===== config.mk =====
export PLATFORM = ihp-sg13g2
export DESIGN_NAME = fwd_sched
export DESIGN_NICKNAME = d
export VERILOG_FILES = /design/src/rtl/fwd_sched.sv
export SDC_FILE = /design/constraint.sdc
export NUM_CORES = 1
export LEC_CHECK = 0
export ABC_CLOCK_PERIOD_IN_PS = 1770
export BUFFER_PORTS_ARGS = -buffer_cell sg13g2_buf_2
export CAP_MARGIN = 25
export CORE_MARGIN = 25
export CORE_UTILIZATION = 56
export DETAILED_ROUTE_END_ITERATION = 10
export GPL_TIMING_DRIVEN = 0
export PLACE_DENSITY_LB_ADDON = 0.2
export SLEW_MARGIN = 10
export SYNTH_ARGS = -nofsm -noshare
export SYNTH_HDL_FRONTEND = slang
export SYNTH_SLANG_ARGS = --single-unit

===== constraint.sdc =====
create_clock -name clk -period 1.77 [get_ports clk]
set_input_delay 0.177 -clock clk [delete_from_list [all_inputs] [get_ports clk]]
set_output_delay 0.177 -clock clk [all_outputs]
set_load 0.02 [all_outputs]

===== src/rtl/fwd_sched.sv =====
// Forwarding and hazard scheduler for the EX operand select muxes.
// Shadows the destination of every in-flight instruction and produces
// registered operand selects, load-use stalls and memory-wait freezes.
//
// state   | meaning
// --------+------------------------------------------------------------
// RUN     | normal flow, one instruction may enter EX per cycle
// LDSTALL | bubble was inserted last cycle, load result now in MEM
// MEMWAIT | load in MEM waiting on data memory, whole pipe frozen
module fwd_sched #(
  parameter int REGW = 5,
  parameter int CNTW = 16
) (
  input  logic            clk,
  input  logic            reset_n,
  input  logic            id_valid,
  input  logic [REGW-1:0] id_rs,
  input  logic [REGW-1:0] id_rt,
  input  logic            id_rs_used,
  input  logic            id_rt_used,
  input  logic            id_use_imm,
  input  logic [REGW-1:0] id_rd,
  input  logic            id_regwrite,
  input  logic            id_memtoreg,
  input  logic            flush,
  input  logic            mem_ready,
  output logic            stall_f,
  output logic            stall_d,
  output logic            bubble_e,
  output logic            freeze,
  output logic [2:0]      fwd_a_s,
  output logic [2:0]      fwd_b_s,
  output logic [1:0]      state,
  output logic [CNTW-1:0] stall_cnt
);

  localparam logic [1:0] ST_RUN     = 2'b00;
  localparam logic [1:0] ST_LDSTALL = 2'b01;
  localparam logic [1:0] ST_MEMWAIT = 2'b10;

  localparam logic [2:0] SEL_RF  = 3'b000;
  localparam logic [2:0] SEL_MEM = 3'b001;
  localparam logic [2:0] SEL_WB  = 3'b010;
  localparam logic [2:0] SEL_LT  = 3'b011;
  localparam logic [2:0] SEL_IMM = 3'b100;

  // Shadow slots. A write that has left the WB slot is already visible
  // through the register file by the time a consumer reads it, so no
  // slot storage is needed beyond WB.
  logic            ex_v, ex_wr, ex_ld;
  logic [REGW-1:0] ex_rd;
  logic            mem_v, mem_wr, mem_ld;
  logic [REGW-1:0] mem_rd;
  logic            wb_v, wb_wr;
  logic [REGW-1:0] wb_rd;

  // Flush seen while frozen, applied to the next instruction that moves.
  logic            flush_lat;

  logic            flush_eff;
  logic            mem_wait;
  logic            a_ex, a_mem, a_wb;
  logic            b_ex, b_mem, b_wb;
  logic            ld_hazard;
  logic            ld_stall;
  logic            kill;
  logic [2:0]      sel_a, sel_b;
  logic [1:0]      state_nxt;

  assign flush_eff = flush | flush_lat;
  assign mem_wait  = mem_v & mem_ld & ~mem_ready;

  assign a_ex  = id_rs_used & (id_rs != '0) & ex_v  & ex_wr  & (ex_rd  == id_rs);
  assign a_mem = id_rs_used & (id_rs != '0) & mem_v & mem_wr & (mem_rd == id_rs);
  assign a_wb  = id_rs_used & (id_rs != '0) & wb_v  & wb_wr  & (wb_rd  == id_rs);
  assign b_ex  = id_rt_used & (id_rt != '0) & ex_v  & ex_wr  & (ex_rd  == id_rt);
  assign b_mem = id_rt_used & (id_rt != '0) & mem_v & mem_wr & (mem_rd == id_rt);
  assign b_wb  = id_rt_used & (id_rt != '0) & wb_v  & wb_wr  & (wb_rd  == id_rt);

  assign ld_hazard = id_valid & ~flush_eff & ex_ld & (a_ex | b_ex);
  // A memory wait freezes everything, so a pending load-use is simply retried later.
  assign ld_stall  = ld_hazard & ~mem_wait;
  assign kill      = ~id_valid | flush_eff | ld_stall;

  assign freeze   = mem_wait;
  assign stall_f  = mem_wait | ld_stall;
  assign stall_d  = mem_wait | ld_stall;
  assign bubble_e = ld_stall;

  // Operand selects for the ID instruction, nearest producer wins.
  always_comb begin
    sel_a = SEL_RF;
    if (a_ex)       sel_a = SEL_MEM;
    else if (a_mem) sel_a = SEL_WB;
    else if (a_wb)  sel_a = SEL_LT;

    sel_b = SEL_RF;
    if (id_use_imm) sel_b = SEL_IMM;
    else if (b_ex)  sel_b = SEL_MEM;
    else if (b_mem) sel_b = SEL_WB;
    else if (b_wb)  sel_b = SEL_LT;
  end

  // Next state: memory wait from anywhere, otherwise load-use, otherwise run.
  always_comb begin
    state_nxt = ST_RUN;
    if (mem_wait)      state_nxt = ST_MEMWAIT;
    else if (ld_stall) state_nxt = ST_LDSTALL;
  end

  // Slot shifting, select registers, flush latch, FSM and stall counter.
  always_ff @(posedge clk) begin
    if (!reset_n) begin
      ex_v      <= 1'b0;
      ex_wr     <= 1'b0;
      ex_ld     <= 1'b0;
      ex_rd     <= '0;
      mem_v     <= 1'b0;
      mem_wr    <= 1'b0;
      mem_ld    <= 1'b0;
      mem_rd    <= '0;
      wb_v      <= 1'b0;
      wb_wr     <= 1'b0;
      wb_rd     <= '0;
      flush_lat <= 1'b0;
      fwd_a_s   <= SEL_RF;
      fwd_b_s   <= SEL_RF;
      state     <= ST_RUN;
      stall_cnt <= '0;
    end else begin
      state     <= state_nxt;
      flush_lat <= mem_wait & (flush_lat | flush);
      if (stall_d && (stall_cnt != '1))
        stall_cnt <= stall_cnt + CNTW'(1);
      if (!mem_wait) begin
        wb_v    <= mem_v;
        wb_wr   <= mem_wr;
        wb_rd   <= mem_rd;
        mem_v   <= ex_v;
        mem_wr  <= ex_wr;
        mem_ld  <= ex_ld;
        mem_rd  <= ex_rd;
        ex_v    <= ~kill;
        ex_wr   <= id_regwrite;
        ex_ld   <= id_memtoreg;
        ex_rd   <= id_rd;
        fwd_a_s <= kill ? SEL_RF : sel_a;
        fwd_b_s <= kill ? SEL_RF : sel_b;
      end
    end
  end

endmodule


==> results of run 1 <==
-- area by class of cell --
class | count | area, µm²
sequential | 47 | 2300
clock buffer | 9 | 131
tie | 48 | 348
fill | 428 | 2520
multi-input combinational | 218 | 2220
clock inverter | 1 | 5.44
buffer | 14 | 143
inverter | 19 | 103
timing repair buffer | 63 | 550
-- per-stage QoR --
step | setup WS (ns) | utilization [%]
floorplan | 0.446 | -
global placement | 0.0863 | 66.8
detailed placement | -0.115 | 67.8
CTS | 0.123 | 69.6
global route | 0.00441 | 69.7
finish | 0.0996 | 69.7
-- power by group --
| group | switching (mW) | internal [mW] |
|---|---|---|
| Combinational | 0.0664 | 0.0500 |
| Clock | 0.220 | 0.188 |
| Sequential | 0.0158 | 1.45 |
-- repair_timing --
action	CTS	global route
setup buffers	2	0
hold endpoints to repair	0	0
pin swaps	1	2
gates resized for setup	0	1
endpoints found under the setup margin	6	2
-- kinds of logic (layout without fill, tap and decap cells) --
family	after synthesis	in the layout	share of synthesized area [%]
other	2	48	0.304
and+or+nand+nor	128	128	23.4
DFF	47	47	48.3
muxes	6	6	2.28
AOI/OAI and AO/OA	55	55	11.7
xor gates and xnor gates	29	29	8.83
buffers and inverters	33	106	5.18
-- registers in the layout (all words and copies together) (netlist names), 2 cells and up --
| signal | flops |
|---|---|
| mem_rd | 5 |
| stall_cnt | 16 |
| ex_rd | 5 |
| fwd_a_s | 2 |
| fwd_b_s | 3 |
| wb_rd | 5 |
| state | 2 |
-- critical path, delay by kind of cell, from the launching register on --
family / cells / cell delay [ns]
AO/OA/AOI/OAI: 3 / 0.60
AND/OR/NAND/NOR: 2 / 0.30
flip-flops: 1 / 0.22
buffers and inverters: 2 / 0.27
multiplexers: 1 / 0.16
-- synth_stat cells (all sizes together) --
| cell | count | area share [%] |
|---|---|---|
| dfrbpq | 47 | 48 |
| or3 | 1 | 0.27 |
| tielo | 1 | 0.15 |
| buf | 14 | 3.0 |
| nand2b | 3 | 0.57 |
| inv | 19 | 2.2 |
| and2 | 16 | 3.0 |
| nor4 | 5 | 1.6 |
| nor3 | 8 | 1.5 |
| or2 | 6 | 1.2 |
| a21oi | 29 | 5.5 |
| a21o | 13 | 3.5 |
| xnor2 | 21 | 6.4 |
| a22oi | 1 | 0.23 |
| nor2b | 1 | 0.19 |
| nand4 | 11 | 2.5 |
| nand3 | 18 | 3.4 |
| a221oi | 2 | 0.61 |
| and3 | 1 | 0.27 |
| tiehi | 1 | 0.15 |
| nor2 | 14 | 2.1 |
| xor2 | 8 | 2.4 |
| mux2 | 6 | 2.3 |
| o21ai | 10 | 1.9 |
| nand2 | 44 | 6.7 |
-- worst min-delay path by stage --
stage / startpoint / to / slack (ns) / depth (start not counted)
after floorplan: mem_v$_SDFFE_PN0N_ / wb_v$_SDFFE_PN0N_ / 0.28 / 2
after global placement: fwd_b_s[0]$_SDFFE_PN0N_ / fwd_b_s[0]$_SDFFE_PN0N_ / 0.27 / 2
after detailed placement: fwd_b_s[1]$_SDFFE_PN0N_ / fwd_b_s[1]$_SDFFE_PN0N_ / 0.28 / 2
after CTS: id_rd[0] / ex_rd[0]$_SDFFE_PN0N_ / 0.11 / 3
after global routing: id_rd[1] / ex_rd[1]$_SDFFE_PN0N_ / 0.1 / 3
final: id_rd[0] / ex_rd[0]$_SDFFE_PN0N_ / 0.12 / 3
-- layer usage --
layer   routed length [µm]  GRT usage [%]
Metal4                 130              0
Metal2                5190           17.4
Metal3                3960           9.90
Metal5                  17              0
-- cell usage in the layout (no fill, tap or decap), types with 2 or more instances in the layout --
cell,netlist,routed
xnor2_1,21,21
mux2_1,6,6
o21ai_1,10,10
buf_1,10,22
buf_8,2,2
nand2_1,44,44
nor3_1,8,8
inv_1,19,20
nand2b_1,3,3
nor4_1,3,2
a21oi_1,29,29
dfrbpq_1,47,47
buf_4,1,10
a221oi_1,2,2
and2_1,16,16
nand3_1,18,18
tiehi,1,47
nor4_2,2,3
a21o_1,13,13
buf_2,1,52
nand4_1,11,11
or2_1,5,5
nor2_1,14,14
xor2_1,8,8
==> impl_metrics.json, run 1 <==
{
  "outcome": "complete, no violations",
  "r2r_cells": 8,
  "port_buffers": 50,
  "cts_buffer_depth": 2,
  "cpMaxStageDelayCell": "a221oi_1",
  "synth-seq-cells": 47,
  "rsz0062_at_grt": "no",
  "finalHoldViolCount": 0,
  "globalplace.congestion": 0.496,
  "vias_per_cell": 5.47,
  "skew_ns": 0.00518,
  "rows": 24,
  "layout-drive-gt1-share_pct": 16.2,
  "finalPower_mw": 2.00,
  "cts_tree": "built",
  "crit_chain": "or2_1 > a221oi_1 > a22oi_1 > o21ai_1 > buf_2 > buf_1 > and3_1 > mux2_1",
  "clk_latency_ns": 0.23,
  "wire_per_inst_um": 22.2,
  "first_iter_violations": 157,
  "antenna_found_initial": 0,
  "worstPathMaxFanout": 8,
  "yosysUniqueCellTypes": 30,
  "grt_use_total_pct": 6.61,
  "clock_sinks": 47,
  "holdWs_ns": 0.118,
  "antenna_left": 0,
  "grt.overflow.total": 0,
  "cts_root_buf": "buf_4",
  "slew_viol_final": 0,
  "min_path_type": "input pin to flip-flop",
  "routed_wl_mm": 9.31,
  "yosys_warnings": 1,
  "cp-start-kind": "flip-flop",
  "final_area_mm2": 0.00580,
  "nets": 445,
  "leakagePower_nw": 181,
  "slowest_delay_ns": 0.23,
  "worst_pin_slew_ns": 0.276,
  "p_per_area_mw_per_mm2": 344,
  "setup_viol": 0,
  "tapcell.inserted": 0,
  "ys_seq_area_share_pct": 48.3,
  "dp.cells": 407,
  "r2r_slack_ns": 0.1,
  "die_w_um": 142,
  "vdd_drop_max_v": 0.00464,
  "path_class": "flip-flop to flip-flop",
  "period_minus_slack_ns": 1.67,
  "die_h_um": 142,
  "required_ns": 1.88,
  "core_area_mm2": 0.00832,
  "slew_headroom_pct": 89.0,
  "firstDrtPassIters": 4,
  "r2r-end": "stall_cnt[9]$_SDFFE_PN0P_",
  "end_kind": "flip-flop",
  "crit_path_start": "ex_rd[0]$_SDFFE_PN0N_",
  "r2r-start": "ex_rd[0]$_SDFFE_PN0N_",
  "grt_pass1_wl_mm": 14.8,
  "syn_inst": 300,
  "synth.avg_cell_area_um2": 15.9,
  "clock.fmax_mhz": 599,
  "setup_tns_ns": 0,
  "areaGrowthSynthToFinish_pct": 21.6,
  "cts_buffers": 9,
  "maxCapViolations": 0,
  "pin_count": 53,
  "min_period_over_period_pct": 94.4,
  "die-area_mm2": 0.0202,
  "grt_max_degree": 9,
  "grt_pass1_vias": 2379,
  "final_cells": 419,
  "place_area_mm2": 0.00564,
  "dp.final_hpwl_mm": 7.65,
  "initial_core_util_pct": 57.3,
  "drc": 0,
  "clk_pin_slew_ns": 0.04,
  "ctsHoldBuffers": 0,
  "setup.worst_path.end": "stall_cnt[9]$_SDFFE_PN0P_",
  "diodes": 0,
  "drv_fanout": 0,
  "syn_area_mm2": 0.00477,
  "htreeDepth": 3,
  "arrival_ns": 1.79,
  "via_count": 2291
}
Note: power is estimated with default switching activity, not from simulation.
==> run 2, diff against run 1 <==
==> constraint.sdc (replaced) <==
create_clock -name clk -period 1.77 [get_ports clk]
set_input_delay 0.2655 -clock clk [delete_from_list [all_inputs] [get_ports clk]]
set_output_delay 0.2655 -clock clk [all_outputs]
set_load 0.02 [all_outputs]
==> impl_metrics.json, run 2 (synthesized netlist as in run 1, its figures left out) <==
{
  "ctsHoldBuffers": 0,
  "die_w_um": 142,
  "worst_pin_slew_ns": 0.276,
  "r2r_cells": 9,
  "preCtsSetupSlack_ns": -0.204,
  "grt_use_total_pct": 6.61,
  "drv_fanout": 0,
  "first_iter_violations": 146,
  "nets": 446,
  "initial_core_util_pct": 57.3,
  "finalHoldViolCount": 0,
  "holdWs_ns": 0.208,
  "drc": 0,
  "dp.final_hpwl_mm": 7.65,
  "hold_depth": 3,
  "final_cell_mix": "54 x buf_2, 47 x dfrbpq_1, 47 x tiehi",
  "die-area_mm2": 0.0202,
  "areaGrowthSynthToFinish_pct": 21.8,
  "rows": 24,
  "core_area_mm2": 0.00832,
  "p_per_area_mw_per_mm2": 344,
  "skew_ns": 0.00752,
  "vias_per_cell": 5.45,
  "htreeDepth": 3,
  "largest_register_ffs": 16,
  "leakagePower_nw": 180,
  "cp-start-kind": "flip-flop",
  "path_class": "flip-flop to primary output",
  "finalPower_mw": 2.00,
  "via_count": 2290,
  "vdd_drop_max_v": 0.00464,
  "antenna_found_initial": 0,
  "cts_buffers": 9,
  "period_minus_slack_ns": 1.69,
  "rsz0062_at_grt": "no",
  "diodes": 0,
  "regMostFlops": "stall_cnt",
  "grt_pass1_vias": 2379,
  "clk_latency_ns": 0.23,
  "min_period_over_period_pct": 95.2,
  "setup_viol": 0,
  "slew_headroom_pct": 89.0,
  "grt.overflow.total": 0,
  "globalplace.congestion": 0.496,
  "die_h_um": 142,
  "slew_viol_final": 0,
  "worst_slack_ns": 0.0842,
  "outcome": "complete, no violations",
  "clock.fmax_mhz": 593,
  "clk_pin_slew_ns": 0.04,
  "arrival_ns": 1.42,
  "cts_buffer_depth": 2,
  "cts_tree": "built",
  "antenna_left": 0,
  "grt_pass1_wl_mm": 14.8,
  "worstPathMaxFanout": 5,
  "maxCapViolations": 0,
  "end_kind": "primary output",
  "firstDrtPassIters": 4,
  "port_buffers": 50,
  "wire_per_inst_um": 22.1,
  "clock_sinks": 47,
  "layout-drive-gt1-share_pct": 16.7,
  "cts_root_buf": "buf_4",
  "min_path_type": "input pin to flip-flop",
  "final_common_cell": "buf_2",
  "pin_count": 53,
  "routed_wl_mm": 9.30,
  "grt_max_degree": 9,
  "required_ns": 1.50,
  "tapcell.inserted": 0
}
run 2: cell type report:
type	instances	area [µm²]
Fill cell	429	2510
Sequential cell	47	2300
Multi-Input combinational cell	218	2220
Timing Repair Buffer	64	561
Tie cell	48	348
Buffer	14	143
Clock buffer	9	131
Inverter	19	103
Clock inverter	1	5.44
run 2: final timing paths:
path,endpoint,slack (ns),start
worst min register to register,fwd_b_s[1]$_SDFFE_PN0N_,0.29,fwd_b_s[1]$_SDFFE_PN0N_
worst max register to register,stall_cnt[9]$_SDFFE_PN0P_,0.13,ex_rd[0]$_SDFFE_PN0N_
worst min-delay path,ex_rd[4]$_SDFFE_PN0N_,0.21,id_rd[4]
worst max-delay path,stall_f,0.08,ex_rd[0]$_SDFFE_PN0N_
run 2: where the power goes:
| group | total [mW] | internal [mW] | switching (mW) |
|---|---|---|---|
| Combinational | 0.116 | 0.0500 | 0.0664 |
| Clock | 0.411 | 0.189 | 0.222 |
| Sequential | 1.47 | 1.45 | 0.0159 |
run 2: repair_timing:
action / in CTS / in global routing
endpoints found under the setup margin: 6 / 6
setup buffers: 2 / 1
pin swaps: 1 / 3
resized for setup: 0 / 2
run 2: worst max-delay path, cell delays in order, from the launching register on:
cell and delay (ns):
dfrbpq_1 0.22, or2_1 0.13, a221oi_1 0.22, a22oi_1 0.13
buf_2 0.12, o21ai_1 0.10, buf_2 0.12, buf_1 0.07
buf_2 0.09
run 2: metal layers:
metal   global-route usage (%)  wire, µm  up-vias
Metal1                       -         -     1239
Metal2                    17.4      5220     1016
Metal3                    9.90      3970       35
Metal4                       0       101        0
Metal5                       0         0        -
run 2: through the flow:
stage	utilization, %	instances	instance area (µm²)	setup TNS (ns)
6_report	69.9	420	5810	0
5_1_grt	69.9	420	5810	0
4_1_cts	69.6	419	5790	0
3_5_place_dp	67.8	407	5640	-1.01
3_3_place_gp	66.8	396	5560	-0.00394
2_1_floorplan	-	346	5100	0
==> run 3, diff against run 2 <==
Settings changed: SETUP_SLACK_MARGIN from default to 0.4.
==> impl_metrics.json, run 3 (synthesized netlist as in run 1, its figures left out) <==
{
  "path_class": "flip-flop to flip-flop",
  "globalplace.congestion": 0.496,
  "final_cell_mix": "51 x buf_2, 47 x tiehi, 43 x nand2_1, 43 x dfrbpq_1, 34 x buf_1",
  "cts_buffers": 9,
  "required_ns": 1.88,
  "first_iter_violations": 205,
  "pwr-share-seq_pct": 72.9,
  "min_path_type": "input pin to flip-flop",
  "grt_use_total_pct": 7.01,
  "worstPathMaxFanout": 5,
  "die-area_mm2": 0.0202,
  "preCtsSetupSlack_ns": -0.204,
  "leakagePower_nw": 167,
  "wire_per_inst_um": 23.8,
  "drc": 0,
  "areaGrowthSynthToFinish_pct": 32.2,
  "switching_share_pct": 15.6,
  "p_sw_mw": 0.315,
  "slew_headroom_pct": 88.6,
  "min_period_over_period_pct": 95.9,
  "clk_latency_ns": 0.23,
  "worst_slack_ns": 0.0722,
  "regMostFlops": "stall_cnt",
  "tapcell.inserted": 0,
  "maxCapViolations": 0,
  "cts_buffer_depth": 2,
  "slew_viol_final": 0,
  "p_per_area_mw_per_mm2": 320,
  "rows": 24,
  "htreeDepth": 3,
  "largest_register_ffs": 16,
  "diodes": 0,
  "via_count": 2509,
  "die_w_um": 142,
  "clock.fmax_mhz": 589,
  "pwr-share-clk_pct": 20.5,
  "cp-start-kind": "flip-flop",
  "port_buffers": 50,
  "dp.final_hpwl_mm": 7.65,
  "skew_ns": 0.00611,
  "die_h_um": 142,
  "cts_tree": "built",
  "layout-drive-gt1-share_pct": 20.3,
  "antenna_left": 0,
  "final_common_cell": "buf_2",
  "setup_tns_ns": 0,
  "worst_pin_slew_ns": 0.286,
  "grt_pass1_vias": 2506,
  "period_minus_slack_ns": 1.70,
  "grt.overflow.total": 0,
  "vdd_drop_max_v": 0.00308,
  "cts_root_buf": "buf_4",
  "grt_max_degree": 9,
  "grt_pass1_wl_mm": 15.8,
  "nFillCells": 373,
  "outcome": "complete, no violations",
  "drv_fanout": 0,
  "fin_util_pct": 75.8,
  "setup_viol": 0,
  "rsz0062_at_grt": "yes",
  "clk_pin_slew_ns": 0.04,
  "nets": 469,
  "arrival_ns": 1.81,
  "core_area_mm2": 0.00832,
  "clock_sinks": 47,
  "antenna_found_initial": 0,
  "vias_per_cell": 5.66,
  "pin_count": 53,
  "routed_wl_mm": 10.6,
  "firstDrtPassIters": 4,
  "finalHoldViolCount": 0,
  "p_int_mw": 1.70,
  "initial_core_util_pct": 57.3,
  "pwr-share-comb_pct": 6.5,
  "end_kind": "flip-flop"
}
## run 3: through the flow
step	hold slack, ns	cell area, µm²	total power [mW]	std cells
2_1_floorplan	0.277	5100	1.55	346
3_3_place_gp	0.274	5560	1.60	396
3_5_place_dp	0.277	5640	1.60	407
4_1_cts	0.198	6090	2.02	439
5_1_grt	0.182	6310	2.09	443
6_report	0.206	6310	2.02	443
## run 3: cell type report
class                           instances  area [µm²]  share of cell area (%)
Buffer                                 14         183                    2.91
Timing Repair Buffer                   87         973                    15.4
Sequential cell                        47        2310                    36.6
Clock buffer                            9         131                    2.07
Tie cell                               48         348                    5.53
Inverter                               19         109                    1.73
Multi-Input combinational cell        218        2250                    35.6
Clock inverter                          1        5.44                  0.0863
## run 3: critical path, cell delays in order (launching register included)
cell and delay [ns]:
dfrbpq_2 0.21, or2_1 0.11, a221oi_1 0.22, buf_1 0.12
buf_1 0.06, buf_1 0.07, buf_1 0.08, buf_1 0.07
buf_1 0.06, buf_1 0.07, buf_1 0.06, buf_1 0.06
buf_1 0.06, buf_1 0.07, nand2_2 0.05, o21ai_1 0.05
inv_1 0.05, a21o_1 0.11
## run 3: power by group through the flow
stage	Combinational (mW)	Clock, mW	Sequential [mW]
after floorplan	0.0699	0	1.48
after global placement	0.107	0	1.49
after detailed placement	0.113	0	1.49
after CTS	0.123	0.426	1.47
after global routing	0.146	0.473	1.47
final	0.132	0.414	1.47
## run 3: final timing paths
| kind | start | endpoint | slack, ns | cells after the start |
|---|---|---|---|---|
| worst min-delay path | id_rd[4] | ex_rd[4]$_SDFFE_PN0N_ | 0.21 | 3 |
| worst min register to register | fwd_b_s[1]$_SDFFE_PN0N_ | fwd_b_s[1]$_SDFFE_PN0N_ | 0.29 | 2 |
| worst max-delay path | ex_rd[0]$_SDFFE_PN0N_ | fwd_a_s[1]$_SDFFE_PN0N_ | 0.07 | 17 |
| worst max register to register | ex_rd[0]$_SDFFE_PN0N_ | fwd_a_s[1]$_SDFFE_PN0N_ | 0.07 | 17 |
## run 3: what timing repair did
item / in CTS / in global routing
hold buffers: 0 / 0
setup buffers: 22 / 4
endpoints found under the setup margin: 20 / 25
pin swaps: 14 / 7
cloned: 0 / 0
resized for setup: 23 / 18
## run 3: layer usage
| layer | vias up | GRT usage, % | wire [µm] |
|---|---|---|---|
| Metal4 | 2 | 0 | 519 |
| Metal1 | 1292 | - | - |
| Metal5 | - | 0 | 28 |
| Metal3 | 77 | 10.3 | 4250 |
| Metal2 | 1138 | 18.7 | 5750 |
